File: config.mk
export PLATFORM = asap7
export DESIGN_NAME = bcd_conv_sequencer
export DESIGN_NICKNAME = d
export VERILOG_FILES = /design/src/rtl/bcd_conv_sequencer.sv
export SDC_FILE = /design/constraint.sdc
export NUM_CORES = 1
export LEC_CHECK = 0
export BUFFER_PORTS_ARGS = -buffer_cell BUFx2_ASAP7_75t_R
export CAP_MARGIN = 20
export CORE_ASPECT_RATIO = 1.2
export CORE_MARGIN = 1
export CORE_UTILIZATION = 48
export CORNER = BC
export DETAILED_ROUTE_END_ITERATION = 10
export MAX_ROUTING_LAYER = M5
export PLACE_DENSITY = 0.83
export SLEW_MARGIN = 20
export SYNTH_ARGS = -nofsm -noshare
export SYNTH_HDL_FRONTEND = slang
export SYNTH_SLANG_ARGS = --single-unit
File: constraint.sdc
# times in ps, capacitances in fF
create_clock -name clk -period 510 [get_ports clk]
set_input_delay 25.5 -clock clk [delete_from_list [all_inputs] [get_ports clk]]
set_output_delay 25.5 -clock clk [all_outputs]
set_load 2 [all_outputs]
File: src/rtl/bcd_conv_sequencer.sv
// ---------------------------------------------------------------------------
// bcd_conv_sequencer
// Shares one start/done-less iterative binary-to-BCD converter among N_REQ
// requesters. A round-robin arbiter picks a requester. Its operand is then
// driven onto the converter and held for CONV_CYCLES clocks. The settled
// result is captured and handed back with a one-cycle done pulse.
//
// Ports
//   clk       in   1            system clock, rising edge
//   rst_n     in   1            asynchronous active-low reset
//   req       in   N_REQ        per-requester request level
//   bin       in   N_REQ*B_W    packed operands, requester i at [i*B_W +: B_W]
//   gnt       out  N_REQ        one-hot grant, held for the whole conversion
//   done      out  N_REQ        one-hot, one-cycle result-valid pulse
//   bcd_out   out  BCD_W        last captured result
//   busy      out  1            conversion in progress
//   conv_b    out  B_W          converter operand input
//   conv_bcd  in   BCD_W        converter result output
// ---------------------------------------------------------------------------
module bcd_conv_sequencer #(
    parameter int unsigned N_REQ       = 4,
    parameter int unsigned B_W         = 12,
    parameter int unsigned BCD_W       = 16,
    parameter int unsigned CONV_CYCLES = 24
) (
    input  logic                   clk,
    input  logic                   rst_n,
    input  logic [N_REQ-1:0]       req,
    input  logic [N_REQ*B_W-1:0]   bin,
    output logic [N_REQ-1:0]       gnt,
    output logic [N_REQ-1:0]       done,
    output logic [BCD_W-1:0]       bcd_out,
    output logic                   busy,
    output logic [B_W-1:0]         conv_b,
    input  logic [BCD_W-1:0]       conv_bcd
);

    localparam int unsigned IDX_W = (N_REQ > 1) ? $clog2(N_REQ) : 1;
    localparam int unsigned CNT_W = (CONV_CYCLES > 1) ? $clog2(CONV_CYCLES) : 1;

    typedef enum logic [1:0] {
        S_IDLE    = 2'd0,
        S_WAIT    = 2'd1,
        S_CAPTURE = 2'd2
    } state_t;

    state_t             r_state;
    state_t             w_state_nxt;

    logic [N_REQ-1:0]   r_gnt;
    logic [N_REQ-1:0]   r_done;
    logic [BCD_W-1:0]   r_bcd;
    logic               r_busy;
    logic [B_W-1:0]     r_conv_b;
    logic [IDX_W-1:0]   r_last;
    logic [CNT_W-1:0]   r_cnt;

    logic [N_REQ-1:0]   w_gnt_nxt;
    logic [N_REQ-1:0]   w_done_nxt;
    logic [BCD_W-1:0]   w_bcd_nxt;
    logic               w_busy_nxt;
    logic [B_W-1:0]     w_conv_b_nxt;
    logic [IDX_W-1:0]   w_last_nxt;
    logic [CNT_W-1:0]   w_cnt_nxt;

    logic               w_win_vld;
    logic [IDX_W-1:0]   w_win_idx;
    logic [IDX_W-1:0]   w_cand;
    int                 w_cand_i;
    logic [B_W-1:0]     w_bin_arr [N_REQ];

    // Unpack operand bus into a per-requester array
    for (genvar gi = 0; gi < int'(N_REQ); gi++) begin : g_bin
        assign w_bin_arr[gi] = bin[gi*B_W +: B_W];
    end

    // Round-robin winner: first requesting index after r_last, wrapping
    always_comb begin
        w_win_vld = 1'b0;
        w_win_idx = '0;
        w_cand    = '0;
        w_cand_i  = 0;
        for (int k = 1; k <= int'(N_REQ); k++) begin
            w_cand_i = int'(r_last) + k;
            if (w_cand_i >= int'(N_REQ)) begin
                w_cand_i = w_cand_i - int'(N_REQ);
            end
            w_cand = IDX_W'(w_cand_i);
            if (!w_win_vld && req[w_cand]) begin
                w_win_vld = 1'b1;
                w_win_idx = w_cand;
            end
        end
    end

    // State register
    always_ff @(posedge clk or negedge rst_n) begin
        if (!rst_n) begin
            r_state <= S_IDLE;
        end else begin
            r_state <= w_state_nxt;
        end
    end

    // Next-state logic. WAIT hands over to CAPTURE on the edge where cnt
    // reaches zero, so the capture edge lands exactly CONV_CYCLES edges after
    // the grant edge.
    always_comb begin
        w_state_nxt = r_state;
        case (r_state)
            S_IDLE: begin
                if (w_win_vld) begin
                    w_state_nxt = S_WAIT;
                end
            end
            S_WAIT: begin
                if (r_cnt == CNT_W'(1)) begin
                    w_state_nxt = S_CAPTURE;
                end
            end
            S_CAPTURE: begin
                w_state_nxt = S_IDLE;
            end
            default: begin
                w_state_nxt = S_IDLE;
            end
        endcase
    end

    // Output / datapath next values
    always_comb begin
        w_gnt_nxt    = r_gnt;
        w_done_nxt   = '0;
        w_bcd_nxt    = r_bcd;
        w_busy_nxt   = r_busy;
        w_conv_b_nxt = r_conv_b;
        w_last_nxt   = r_last;
        w_cnt_nxt    = r_cnt;
        case (r_state)
            S_IDLE: begin
                if (w_win_vld) begin
                    w_gnt_nxt    = N_REQ'(1) << w_win_idx;
                    w_conv_b_nxt = w_bin_arr[w_win_idx];
                    w_last_nxt   = w_win_idx;
                    w_cnt_nxt    = CNT_W'(CONV_CYCLES - 1);
                    w_busy_nxt   = 1'b1;
                end
            end
            S_WAIT: begin
                w_cnt_nxt = r_cnt - CNT_W'(1);
            end
            S_CAPTURE: begin
                w_bcd_nxt  = conv_bcd;
                w_done_nxt = r_gnt;
                w_gnt_nxt  = '0;
                w_busy_nxt = 1'b0;
            end
            default: begin
                w_gnt_nxt  = '0;
                w_busy_nxt = 1'b0;
            end
        endcase
    end

    // Datapath / output registers
    always_ff @(posedge clk or negedge rst_n) begin
        if (!rst_n) begin
            r_gnt    <= '0;
            r_done   <= '0;
            r_bcd    <= '0;
            r_busy   <= 1'b0;
            r_conv_b <= '0;
            r_last   <= IDX_W'(N_REQ - 1);
            r_cnt    <= '0;
        end else begin
            r_gnt    <= w_gnt_nxt;
            r_done   <= w_done_nxt;
            r_bcd    <= w_bcd_nxt;
            r_busy   <= w_busy_nxt;
            r_conv_b <= w_conv_b_nxt;
            r_last   <= w_last_nxt;
            r_cnt    <= w_cnt_nxt;
        end
    end

    assign gnt     = r_gnt;
    assign done    = r_done;
    assign bcd_out = r_bcd;
    assign busy    = r_busy;
    assign conv_b  = r_conv_b;

endmodule

# ---- After elaboration in Yosys (flattened, before gate mapping)
# Cells that the tools add are included.
dict set report totals {
  reg_bits 46
  latchBits 0
  ram_bits 0
  romBits 0
  output_inout_bits 37
  word_cells 79
  mem_count 0
}
dict set report op_classes {
  addsub 9
  n_mul 0
  div 0
  order_cmp 9
  eq_ne 5
  shift 1
  mux 33
  bitwise 2
  n_reduce_logical 12
}
# cell n
set op_table {}
lappend op_table {{binary-select mux 12 bit (select 2 bit)} 1}
lappend op_table {{2-to-1 mux 12 bit} 2}
lappend op_table {{2-to-1 mux 2 bit} 10}
lappend op_table {{greater-or-equal comparator 3 bit (second input constant)} 4}
lappend op_table {{less-than comparator 2 x 3 -> 1 bit (second input constant)} 4}
lappend op_table {{case mux 5 bit (2 select lines)} 1}
lappend op_table {{2-to-1 mux 1 bit} 9}
lappend op_table {{binary-select mux 1 bit (select 2 bit)} 4}
lappend op_table {{2-to-1 mux 4 bit} 2}
lappend op_table {{case mux 4 bit (2 select lines)} 1}
lappend op_table {{AND reduction 2 bit} 4}
lappend op_table {{subtractor 2 x 1 -> 2 bit (second input constant)} 4}
lappend op_table {{adder 2 x 2 -> 3 bit (second input constant)} 2}
lappend op_table {{== test 5 x 1 -> 1 bit (second input constant)} 1}
lappend op_table {{2-to-1 mux 5 bit} 1}
lappend op_table {{subtractor 5 x 1 -> 5 bit (second input constant)} 1}
lappend op_table {{adder 2 x 3 -> 4 bit (second input constant)} 1}
lappend op_table {{greater-or-equal comparator 4 x 3 -> 1 bit (second input constant)} 1}
lappend op_table {{inequality test 2 bit (second input constant)} 2}
lappend op_table {{case mux 2 bit (2 select lines)} 1}
lappend op_table {{left shift 1 x 2 -> 4 bit (first input constant)} 1}
lappend op_table {{adder 2 x 1 -> 3 bit (second input constant)} 1}
lappend op_table {{logical AND 1 bit} 3}
lappend op_table {{logical NOT 1 bit} 3}
lappend op_table {{other kinds (7)} 7}

# ---- Logic depth before layout (Yosys ltp)
dict set report logic_depth {
  ltp_word 19
  ltp_mapped 7
}

# ---- Worst setup path before layout
# No wires, ideal clock.
dict set report synth_path {
  path_type {reg-to-reg}
  startpoint {register r_last[0]}
  endpoint {register r_conv_b[0], in the netlist conv_b[0]}
  setup_time_ps 14.8
  t_arrival_ps 166.5
  t_required_ps 495.2
  slack_ps 328.8
  path_stages_with_launch 7
  synth_period_minus_slack_ps 181.2
  cell_sequence {DFFASRHQNx1 AND2x2 AOI211x1 OAI21x1 BUFx2 AO221x1 OA211x2}
}
dict set report synth_via {
  elab_chain_cells 19
}
# element line
set synth_lines {}
lappend synth_lines {{from (decl)} 55} ;# logic [IDX_W-1:0] r_last;
lappend synth_lines {{from (signal assigned)} 173} ;# r_last <= IDX_W'(N_REQ - 1);
lappend synth_lines {{from (signal assigned)} 181} ;# r_last <= w_last_nxt;
lappend synth_lines {{adder 2 x 1 -> 3 bit} 84} ;# w_cand_i = int'(r_last) + k;
lappend synth_lines {{greater-or-equal comparator 3 bit / subtractor 2 x 1 -> 2 bit (equally long branches)} {85, 86}}
lappend synth_lines {{2-to-1 mux 2 bit} 85} ;# if (w_cand_i >= int'(N_REQ)) begin
lappend synth_lines {{binary-select mux 1 bit (select 2 bit)} 89} ;# if (!w_win_vld && req[w_cand]) begin
lappend synth_lines {{2-to-1 mux 1 bit (not written as such)} 89}
lappend synth_lines {{2-to-1 mux 1 bit} 89}
lappend synth_lines {{logical NOT 1 bit} 89}
lappend synth_lines {{logical AND 1 bit} 89}
lappend synth_lines {{[2 not listed]} --}
lappend synth_lines {{logical AND 1 bit} 89}
lappend synth_lines {{2-to-1 mux 1 bit} 89}
lappend synth_lines {{logical NOT 1 bit} 89}
lappend synth_lines {{logical AND 1 bit} 89}
lappend synth_lines {{2-to-1 mux 2 bit} 89}
lappend synth_lines {{inverter 2 -> 3 bit (not written as such)} 143} ;# w_conv_b_nxt = w_bin_arr[w_win_idx];
lappend synth_lines {{binary-select mux 12 bit (select 2 bit)} 143}
lappend synth_lines {{2-to-1 mux 12 bit (not written as such) (2 in a row)} 143}
lappend synth_lines {{to (signal assigned)} 180} ;# r_conv_b <= w_conv_b_nxt;
lappend synth_lines {{to (decl)} 54} ;# logic [B_W-1:0] r_conv_b;
# Parallel ways exist; a longest one is shown, timed or not. The select of a mux whose other input is x is not followed.
# A chain may end at the register's enable or synchronous reset.

# ---- Worst setup path in the final report
dict set report layout_path {
  startpoint {register r_state[0]}
  endpoint {register r_conv_b[6], in the netlist conv_b[6]}
}
dict set report layout_via {
  elab_chain_cells 2
}
# element line
set layout_lines {}
lappend layout_lines {{from (decl)} 47} ;# state_t r_state;
lappend layout_lines {{from (signal assigned)} 101} ;# r_state <= w_state_nxt;
lappend layout_lines {{logical NOT 2 bit} 139} ;# case (r_state)
lappend layout_lines {{AND reduction 2 bit (no line)} --}
# No other way between the ends.

==> impl_metrics.ini <==
[cts]
clock_sinks = 46
h-tree-depth = 2
cts-root-buf = BUFx2
cts_tree = built
clkLatencyLatePin_ps = 40
clockBufferDepth = 2
postCtsHoldBufs = 0
numCtsBuffers = 5
post-cts-setup-buffers = 0
path_clk_slew_ps = 31
post_cts_resized = 0

[timing]
maxClockFrequency_mhz = 3622
layout_min_cycle_time_ps = 276.1
clock_skew_ps = 3.873
finalCritPeriodShare = 0.5413
rsz0062_at_grt = false
hold_viol = 0
slew_headroom = 0.4661
setup_violations = 0
worstMarginPinSlew_ps = 170.8
tns_ps = 0
drv_slew = 0

[power]
p_int_uw = 361.1
p_sw_uw = 221.3
power_frac_seq = 0.397
p_total_uw = 582.5
pwr-share-clk = 0.139
power.density_nw_per_um2 = 12230
irDropWorstVdd_uv = 2807
power_switching_share = 0.3799
p_leak_uw = 0.02186
combPwrFrac = 0.465

[synthesis]
yosysSeqAreaShare = 0.4780
synthArstFlopShare = 1.000
ys_top_cells_by_count = INVx1, DFFASRHQNx1, AND2x2
yosysWarnings = 1
synth_area_leaders = DFFASRHQNx1, AO221x1, AND2x2
synthesis.instances = 256
yosys_register_bits = 46
synthAdderAreaFrac = 0
yosysMostFrequentCell = INVx1
yosysUniqueCellTypes = 28
synth_compound_area_frac = 0.2450
syn_avg_cell_area_um2 = 0.1425
synth-main-ff-cell = DFFASRHQNx1
synth_comb_area_leader = compound AO/OA/AOI/OAI gates
synth_xor_area_frac = 0
netlist.top_cell.by_area = DFFASRHQNx1
synthSimpleGateAreaFrac = 0.1759
synth_top_area_share = 0.4780
syn_area_um2 = 36.48

[setup_path]
cp_cell_sequence = AND3x1 > NAND3x2 > AO221x1 > OA211x2
worstSetupPathType = reg2reg
cp_top_family = simple AND/OR/NAND/NOR gates
worstReg2RegEnd = conv_b[6]
endpoint_kind = flip-flop
required_ps = 547
r2r_cells = 4
reg2reg_from = r_state[0]
arrival_ps = 313
r2r_slack_ps = 234
crit_fanout = 25
cp_num_buf_inv = 0
crit_path_start_kind = flip-flop
cp_slowest_cell = DFFASRHQNx1
slowest_delay_ps = 101

[floorplanning]
fp.dieH_um = 11.55
dieArea_um2 = 115.0
ios = 107
start_util = 0.4896
coreArea_um2 = 74.50
rows = 35
fp.dieW_um = 9.958

[placement]
place.gp.congestion = 0.5998
port_buffers = 106
dp_hpwl_um = 629.6

[routing]
vias = 2984
drcViolationCount = 0
dr.pass1.iters = 4
viasPerCell = 6.376
drtIter0Drc = 91
wl_um = 820
ant_nets = 0
avgRoutedWirePerCell_um = 1.752

[global_route]
grt_util_all_layers = 0.1157
grt_util_m2 = 0.1706
overflow = 0
grtUsagem4 = 0.02904
use_m3 = 0.1869
grt_pass1_vias = 2919
grt_pass1_wl_um = 1326
grt_max_degree = 47
top_usage_layer = M3

[run]
cap_violations = 0

[finish]
antenna_cells = 0
fin_nets = 467
layout-drive-gt1-share = 0.4171
fin_util = 0.6391
syn_to_final_growth_pct = 30.54

[hold_path]
hold_class = in2async

[status]
status = finished clean
## metrics by stage
stage	std cells	instance area (µm²)	worst slack [ps]	hold WS (ps)
finish	468	47.62	233.9	1.374
global route	468	47.62	226.2	0.4959
CTS	468	47.62	239.4	1.937
detailed placement	460	46.76	245.7	38.66
global placement	460	46.76	246.3	38.74
floorplan	301	38.45	328.8	-0.2917
## cell type report
type / count / area, µm²
tap: 70 / 2.041
multi-input combinational: 142 / 15.35
clock buffer: 7 / 0.7727
sequential: 46 / 17.44
timing repair buffer: 106 / 7.727
fill: 430 / 26.89
tie: 46 / 2.012
inverter: 50 / 2.187
clock inverter: 1 / 0.08748
## sequential cells by signal, indices dropped and copies added, names as in the netlist
name and cells:
busy 1, done 4, r_last 2, bcd_out 16
r_state 2, gnt 4, conv_b 12, r_cnt 5
## layout by cell type, fill, tap and decap left out, drive strengths merged
cell       count
NAND3          2
AO21          17
OR2            1
OA211         12
AOI221         1
INV           51
AND5           1
NAND2          4
AND2          27
TIEHI         46
AOI21          2
OA21           8
AOI22          1
AND3          23
AOI211         1
AO221         25
BUF          113
OR3            7
DFFASRHQN     46
NOR2           1
OAI22          4
OAI21          2
AND4           2
OR4            1
## power groups by stage
stage	Sequential [µW]	Clock, µW	Combinational [µW]
after floorplan	224	0	216
after global placement	234	0	266
after detailed placement	235	0	270
after global routing	234	84.7	284
final	231	80.8	271
after CTS	231	81.2	271
## worst max path at each step
stage / startpoint / to / slack [ps] / cells past startpoint
after floorplan: r_last[0] / conv_b[0] / 329 / 6
after global placement: r_state[0] / conv_b[0] / 246 / 4
after detailed placement: r_state[0] / conv_b[10] / 246 / 4
after CTS: r_state[0] / conv_b[6] / 239 / 4
after global routing: r_state[0] / conv_b[3] / 226 / 4
final: r_state[0] / conv_b[6] / 234 / 4
## cells by family after synthesis
group,Yosys count
buf+inv,67
compound gates,73
other cells,1
simple gates,69
flops,46
## per-layer routing
layer  part of all wire  vias to the layer above  wire length [µm]
M6                    0                        0                 0
M3                 0.51                      230               418
M4                0.094                       89                77
M1                    -                     1118                 -
M2                 0.30                     1547               250
M5                0.089                        0                73
M7                    0                        -                 0
Note: power is estimated with default switching activity, not from simulation.
